$ cat config.mk
export PLATFORM = asap7
export DESIGN_NAME = fetch_ctrl
export DESIGN_NICKNAME = d
export VERILOG_FILES = /design/src/rtl/fetch_pkg.sv /design/src/rtl/pc_next.sv /design/src/rtl/fetch_ctrl.sv
export SDC_FILE = /design/constraint.sdc
export NUM_CORES = 1
export LEC_CHECK = 0
export ABC_CLOCK_PERIOD_IN_PS = 2030
export BUFFER_PORTS_ARGS = -buffer_cell BUFx2_ASAP7_75t_R
export CORE_MARGIN = 0.75
export CORE_UTILIZATION = 37
export CORNER = WC
export DETAILED_ROUTE_END_ITERATION = 16
export GPL_ROUTABILITY_DRIVEN = 1
export SYNTH_ARGS = -nofsm -noshare
export SYNTH_HDL_FRONTEND = slang
export SYNTH_SLANG_ARGS = --single-unit
$ cat constraint.sdc
# times in ps, capacitances in fF
create_clock -name clk -period 2030 [get_ports clk]
set_input_delay 304.5 -clock clk [delete_from_list [all_inputs] [get_ports clk]]
set_output_delay 304.5 -clock clk [all_outputs]
set_load 1 [all_outputs]
$ cat src/rtl/fetch_pkg.sv
// Shared types and constants for the instruction fetch controller.
//   fetch_state_t : FSM encoding (request, output-hold, drop-in-flight)
//   PC_STEP       : sequential PC increment in bytes
package fetch_pkg;

  typedef enum logic [1:0] {
    FS_REQ  = 2'd0,
    FS_OUT  = 2'd1,
    FS_DROP = 2'd2
  } fetch_state_t;

  localparam int unsigned PC_STEP = 4;

endpackage

$ cat src/rtl/pc_next.sv
// Next-PC selection for fetch_ctrl (purely combinational).
// Priority: flush target > branch target (instr_pc + imm) > sequential step > hold.
// All additions wrap modulo 2^WIDTH.
// Ports:
//   flush      in   redirect to flush_pc
//   branch     in   accepted instruction takes its branch
//   step       in   fetch completed in REQ, advance by PC_STEP
//   pc         in   current PC
//   instr_pc   in   PC of the instruction being accepted
//   imm        in   branch offset
//   flush_pc   in   flush target
//   pc_nxt     out  PC to load on the next clock edge
module pc_next
  import fetch_pkg::*;
#(
  parameter int WIDTH = 32
) (
  input  logic             flush,
  input  logic             branch,
  input  logic             step,
  input  logic [WIDTH-1:0] pc,
  input  logic [WIDTH-1:0] instr_pc,
  input  logic [WIDTH-1:0] imm,
  input  logic [WIDTH-1:0] flush_pc,
  output logic [WIDTH-1:0] pc_nxt
);

  always_comb begin
    pc_nxt = pc;
    if (flush) begin
      pc_nxt = flush_pc;
    end else if (branch) begin
      pc_nxt = instr_pc + imm;
    end else if (step) begin
      pc_nxt = pc + WIDTH'(PC_STEP);
    end
  end

endmodule

$ cat src/rtl/fetch_ctrl.sv
// Instruction fetch sequencer: owns the PC, issues req/ack reads to
// instruction memory, presents each fetched word to decode on a valid/ready
// handshake and applies branch and flush redirects.
// Optional build macro: FETCH_CTRL_STATS_EN adds saturating accept/stall counters.
// Ports:
//   clk, rst                  clock, asynchronous active-high reset
//   PCsrc, ImmOp              branch taken / offset for the instruction being accepted
//   flush_i, flush_pc_i       redirect fetch, discard in-flight work
//   mem_req_o, mem_addr_o     memory read request and address
//   mem_ack_i, mem_rdata_i    read completion and data
//   instr_valid_o/ready_i     decode handshake
//   instr_o, instr_pc_o       fetched word and its PC
//   fetch_cnt_o, stall_cnt_o  [FETCH_CTRL_STATS_EN] accepted instrs, valid&&!ready cycles
module fetch_ctrl
  import fetch_pkg::*;
#(
  parameter int               WIDTH    = 32,
  parameter int               INSTR_W  = 32,
  parameter logic [WIDTH-1:0] RESET_PC = '0
) (
  input  logic               clk,
  input  logic               rst,
  input  logic               PCsrc,
  input  logic [WIDTH-1:0]   ImmOp,
  input  logic               flush_i,
  input  logic [WIDTH-1:0]   flush_pc_i,
  output logic               mem_req_o,
  output logic [WIDTH-1:0]   mem_addr_o,
  input  logic               mem_ack_i,
  input  logic [INSTR_W-1:0] mem_rdata_i,
  output logic               instr_valid_o,
  input  logic               instr_ready_i,
  output logic [INSTR_W-1:0] instr_o,
  output logic [WIDTH-1:0]   instr_pc_o
`ifdef FETCH_CTRL_STATS_EN
  ,
  output logic [31:0]        fetch_cnt_o,
  output logic [31:0]        stall_cnt_o
`endif
);

  fetch_state_t     state;
  logic [WIDTH-1:0] pc;
  logic [WIDTH-1:0] pc_nxt;
  // Address of the request still outstanding while in DROP; pc already holds
  // the redirect target, but the memory must keep seeing the original address.
  logic [WIDTH-1:0] drop_addr;

  logic accept;
  logic req_done;

  assign accept   = (state == FS_OUT) && instr_ready_i;
  assign req_done = (state == FS_REQ) && mem_ack_i;

  assign mem_req_o  = (state != FS_OUT);
  assign mem_addr_o = (state == FS_DROP) ? drop_addr : pc;

  pc_next #(
    .WIDTH (WIDTH)
  ) u_pc_next (
    .flush    (flush_i),
    .branch   (accept && PCsrc),
    .step     (req_done),
    .pc       (pc),
    .instr_pc (instr_pc_o),
    .imm      (ImmOp),
    .flush_pc (flush_pc_i),
    .pc_nxt   (pc_nxt)
  );

  always_ff @(posedge clk or posedge rst) begin
    if (rst) begin
      state         <= FS_REQ;
      pc            <= RESET_PC;
      drop_addr     <= RESET_PC;
      instr_valid_o <= 1'b0;
      instr_o       <= '0;
      instr_pc_o    <= '0;
    end else begin
      pc <= pc_nxt;
      if (flush_i) begin
        instr_valid_o <= 1'b0;
        unique case (state)
          FS_REQ: begin
            // An ack in the same cycle retires the request, nothing left to drop.
            if (mem_ack_i) begin
              state <= FS_REQ;
            end else begin
              state     <= FS_DROP;
              drop_addr <= pc;
            end
          end
          FS_OUT:  state <= FS_REQ;
          FS_DROP: state <= mem_ack_i ? FS_REQ : FS_DROP;
          default: state <= FS_REQ;
        endcase
      end else begin
        unique case (state)
          FS_REQ: begin
            if (mem_ack_i) begin
              instr_o       <= mem_rdata_i;
              instr_pc_o    <= pc;
              instr_valid_o <= 1'b1;
              state         <= FS_OUT;
            end
          end
          FS_OUT: begin
            if (instr_ready_i) begin
              instr_valid_o <= 1'b0;
              state         <= FS_REQ;
            end
          end
          FS_DROP: begin
            if (mem_ack_i) begin
              state <= FS_REQ;
            end
          end
          default: state <= FS_REQ;
        endcase
      end
    end
  end

`ifdef FETCH_CTRL_STATS_EN
  function automatic logic [31:0] sat_inc(input logic [31:0] c);
    return (c == 32'hFFFF_FFFF) ? c : c + 32'd1;
  endfunction

  always_ff @(posedge clk or posedge rst) begin
    if (rst) begin
      fetch_cnt_o <= '0;
      stall_cnt_o <= '0;
    end else begin
      // A flush discards the held instruction, so it is not counted as accepted.
      if (accept && !flush_i) begin
        fetch_cnt_o <= sat_inc(fetch_cnt_o);
      end
      if (instr_valid_o && !instr_ready_i) begin
        stall_cnt_o <= sat_inc(stall_cnt_o);
      end
    end
  end
`endif

endmodule

======== Word level (Yosys, flattened, before mapping) ========
Index checks and enable logic that the tools add are counted.
W data, S select, Z words.
word-level totals
  register bits ........................... 131
  output and inout bits ................... 98
  input bits .............................. 102
  word-level logic and storage cells ...... 42
  memories kept ........................... 0
  RAM bits ................................ 0
  bits in read-only memories .............. 0
  bits in latches ......................... 0
cells by class
  magnitude comparators ................... 0
  multiplexer cells ....................... 15
  shift-type cells ........................ 0
  $mul .................................... 0
  reduce and logical (&&, ||, !) cells .... 11
  divide/modulo/power cells ............... 0
  add/sub/neg operators ................... 2
  bitwise operators ....................... 2
  equality and inequality tests ........... 6
operators with widths
  cell                     number
  $mux W32                 4
  $add A32 B3 Y32 const B  1
  $add A32 B32 Y32         1
  $mux W2                  6
  $reduce_and A3 Y1        4
  $ne A3 B3 Y1 const B     3
  $pmux W2 S3              1
  $reduce_bool A3 Y1       2
  $logic_and A1 B1 Y1      3
  $mux W1                  3
  $eq A2 B1 Y1 const B     1
  $eq A2 B2 Y1 const B     1
  $logic_not A2 Y1         1
  $ne A2 B1 Y1 const B     1
  $not A1 Y1               2
  $pmux W1 S2              1
  $reduce_or A2 Y1         1

======== Logic depth before layout (Yosys ltp) ========
  depth after elaboration ................. 5
  depth in mapped cells ................... 12
  depth with buffers taken out ............ 11

======== Modules after synthesis ========
Synthesis repeated with hierarchy kept, for this count alone.
second synthesis, totals
  cell total of the unflattened synthesis .. 1,007
  area, all modules ....................... 139.837 um2
by module, submodules not included
  module      area each (um2)  cells an instance  sequential area each (um2)  times used
  fetch_ctrl  86.941           552                49.659                      1
  pc_next     52.896           455                0.000                       1

======== Worst setup path before layout ========
OpenSTA, ideal clock, no wires.
  kind .................................... input -> register
  from .................................... input port ImmOp[5]
  to ...................................... register pc[28]
  required time ........................... 2,018.8 ps
  arrival ................................. 749.3 ps
  stages on the path ...................... 10
  path slack .............................. 1,269.5 ps
  buffers on the path ..................... 1
  library setup time ...................... 11.2 ps
  cells stage by stage .................... XNOR2x2 > AND2x2 > OR3x1 > AND3x1 > OA211x2 > OA211x2 > OR3x1 > AO221x1 > AO32x1 > BUFx2
on the way
  word-level cells in the longest chain between the ends .. 3
ends and longest elaborated chain
  what                    RTL line          text
  start: declaration      fetch_ctrl.sv:24  input logic [WIDTH-1:0] ImmOp,
  $add A32 B32 Y32        pc_next.sv:33     pc_nxt = instr_pc + imm;
  $mux W32                pc_next.sv:32     end else if (branch) begin
  $mux W32                pc_next.sv:30     if (flush) begin
  end signal: assignment  fetch_ctrl.sv:80  pc <= pc_nxt;
  end: declaration        fetch_ctrl.sv:43  logic [WIDTH-1:0] pc;
Every way passes these cells.
A chain may end at the register's enable or synchronous reset.

======== Worst setup path after layout ========
  from .................................... register state[1]
  to ...................................... output port mem_addr_o[9]
on the way
  word-level cells in the longest chain between the ends .. 2
ends and longest elaborated chain
  what                      RTL line          text
  start: declaration        fetch_ctrl.sv:42  fetch_state_t state;
  start signal: assignment  fetch_ctrl.sv:94  FS_DROP: state <= mem_ack_i ? FS_REQ : FS_DROP;
  $eq A2 B2 Y1              fetch_ctrl.sv:56  assign mem_addr_o = (state == FS_DROP) ? drop_addr : pc;
  $mux W32                  fetch_ctrl.sv:56
  end: declaration          fetch_ctrl.sv:28  output logic [WIDTH-1:0] mem_addr_o,
Every way passes these cells.

==> qor.txt <==
sequential area share after synthesis -> 35.6%
global routing usage on M2 -> 22.6%
IO Count -> 200
most common cell after layout, fill and taps aside -> BUFx2
number of synthesized register bits -> 131
Final WS setup -> 1024 ps
total power -> 0.000274 W
GR Util M3 -> 20.7%
vias -> 11.1k
Netlist cell types -> 41
crit-path cells -> INVx2 -> NAND2x1 -> BUFx2 -> AOI21x1 -> BUFx2
Syn Inst Count -> 1052
CP Capture Type -> output pin
CP required -> 1726 ps
Max Freq -> 994 MHz
Hold Vio Cnt, Final -> 0
GRT busiest layer -> M2
number of global-route vias before repair -> 9992
period utilization -> 49.6%
dpl ws -> 1095 ps
Clk pwr share -> 22.0%
Syn Std Cell Area -> 140 um^2
# rows -> 71
Hold Crit Start -> drop_addr[24]$_DFFE_PP0P_
Worst Hold Class -> reg -> reg
end-of-flow core utilization -> 44.0%
critical path's top delay family -> buffers and inverters
CTS tree -> done
share of cells above drive strength 1 -> 43.0%
post-route minimum period -> 1006 ps
antenna cell count -> 0
drt initial violations -> 254
Seq pwr share -> 32.1%
htree depth -> 4
Inst Count DP -> 1454
clock buffer depth -> 2
worst reg2reg path startpoint -> pc[2]$_DFFE_PP0P_
kind of critical path -> reg -> out
Buffers on Ports -> 199
worst rel slew slack -> 11.6%
Clock Latency Late Sink -> 127 ps
Worst-path clk slew -> 23 ps
Mapped Avg Cell Area -> 0.133 um^2
CP max stage cell -> NAND2x1
most frequent cells in the layout -> 210 x BUFx2, 131 x DFFASRHQNx1, 131 x TIEHIx1, 105 x OA21x2, 97 x AO21x1
actual slew at the worst max-slew pin -> 283 ps
Setup TNS Final -> 0 ps
non-filler cells, final -> 1485
Nets -> 1434
Die W -> 20.9 um
cts repair resizes -> 0
Pins Over Slew Limit -> 0
worst-case reg-to-reg path depth -> 9
Startpoint Class -> flip-flop
Residual DRC -> 0
Synth async-reset ratio -> 100%
PwrDens -> 1680 nW/um^2
chip height -> 20.9 um
drt wl/cell -> 2.45 um
Area Overhead vs Synth -> 17.2%
CTS Buf Count -> 17
GR Util M4 -> 2.47%
Vias/cell -> 7.48
Critical Path Max Stage Delay -> 140 ps
gpl congestion -> 0.587
Global Route Usage Sum -> 9.99%
die area -> 438 um^2
HPWL Detailed -> 2740 um
CTS Hold Bufs -> 0
starting utilization of the core area -> 37.6%
final wirelength -> 3640 um
Root Buffer -> BUFx4
area of the core -> 372 um^2
critical path depth -> 5
combinational share of power -> 45.9%
total congestion overflow -> 0
Critical Path Fanout Max -> 37
CP bufs+invs -> 3
Leak -> 1540 nW
Fill cells -> 1986
Setup Skew -> 8.63 ps
status -> finished, final reports clean
Hold Path Depth -> 1
Peak VDD IR -> 0.502 mV
synth warn -> 1
wire length of the first global-routing pass -> 5470 um
internal power -> 0.000176 W
Routed Antenna Nets -> 0
final setup vio count -> 0
Critical Path Source -> state[1]$_DFFE_PP0P_
maximum capacitance violations -> 0
Synth Flop Type -> DFFASRHQNx1
sw power -> 0.0000971 W
post-CTS setup buffers -> 0
Sw Ratio -> 35.4%
clock sinks -> 131
First-pass DRT Iterations -> 4
CP arrival -> 702 ps
RSZ-0062 raised after global routing -> false
Critical Path Most Common Cell -> BUFx2
largest net degree at the start of global routing -> 80
==> worst reg2reg max path, stage delays in order, from the launching register on <==
cell	delay, ps
DFFASRHQNx1	146
OR5x2	114
OR4x2	93
OR4x1	106
OR5x1	99
OR3x1	62
NAND2x1	29
OAI22x1	19
OR5x1	79
OA211x2	58
==> Yosys cell counts (5+ instances only) <==
cell type / n / area (um^2)
NAND2x1: 79 / 6.91
OA21x2: 105 / 10.7
AO32x1: 15 / 1.75
AND2x2: 70 / 6.12
AO22x1: 11 / 1.44
INVx1: 98 / 4.29
AND3x1: 61 / 5.34
OR3x1: 22 / 1.92
AOI21x1: 51 / 5.95
AO21x1: 97 / 8.49
OA211x2: 39 / 4.55
BUFx6f: 5 / 0.729
XNOR2x2: 51 / 8.18
MAJx2: 11 / 1.44
AO221x1: 10 / 1.46
OAI21x1: 20 / 2.33
DFFASRHQNx1: 131 / 49.7
AOI211x1: 6 / 1.05
NOR2x1: 11 / 0.962
AND4x1: 8 / 0.816
OA22x2: 5 / 0.729
XOR2x2: 17 / 2.73
OR2x2: 24 / 2.10
BUFx2: 74 / 5.39
==> registers in the layout, indices dropped and copies added, names as in the netlist <==
signal	flops
instr_pc_o	32
instr_valid_o	1
pc	32
state	2
instr_o	32
drop_addr	32
==> cells by family (layout without fill, tap and decap cells) <==
family	count (synthesis)	after routing	share of synthesized area (%)
AOI/OAI and AO/OA	371	371	29.1
and+or+nand+nor	291	291	18.8
buffers and inverters	178	339	7.54
DFF	131	131	35.6
xor gates and xnor gates	68	68	7.81
adders and majority gates	12	12	1.18
other	1	131	0.0313
==> per-layer routing <==
layer,up-vias,part of all wire [%],wire (um)
M2,6215,37,1360
M5,4,4.3,158
M7,-,0,0
M3,678,50,1820
M6,0,0.027,1
M4,164,8.1,293
M1,4052,-,-
==> area by class of cell <==
| cell class | count | area (um^2) | area share, % |
|---|---|---|---|
| multi-input combinational | 742 | 79.4 | 48.5 |
| clock inverter | 10 | 0.919 | 0.561 |
| inverter | 98 | 4.37 | 2.67 |
| clock buffer | 21 | 3.99 | 2.44 |
| timing repair buffer | 210 | 15.4 | 9.40 |
| tap | 142 | 4.14 | 2.53 |
| tie | 131 | 5.73 | 3.50 |
| sequential | 131 | 49.7 | 30.3 |
==> power by group through the flow <==
stage / clock network, W / registers [W] / logic (W)
floorplan: 0 / 0.0000844 / 0.000105
global placement: 0 / 0.0000892 / 0.000126
detailed placement: 0 / 0.0000891 / 0.000126
CTS: 0.0000611 / 0.0000882 / 0.000127
global route: 0.0000632 / 0.0000892 / 0.000133
finish: 0.0000604 / 0.0000881 / 0.000126
==> final timing paths <==
path	endpoint	slack, ps
min in group asynchronous	instr_o[0]$_DFFE_PP0P_	224
worst max register to register	pc[30]$_DFFE_PP0P_	1213
worst min register to register	drop_addr[24]$_DFFE_PP0P_	83
worst min-delay path	drop_addr[24]$_DFFE_PP0P_	83
max in group asynchronous	instr_pc_o[23]$_DFFE_PP0P_	1596
worst max-delay path	mem_addr_o[9]	1024
==> metrics by stage <==
step | hold slack [ps] | instance area [um^2]
after floorplan | 79.2 | 145
after global placement | 82.8 | 159
after detailed placement | 82.9 | 159
after CTS | 83.6 | 164
after global routing | 85.1 | 164
final | 83.3 | 164
No activity file was read; power rests on OpenSTA's default activity.
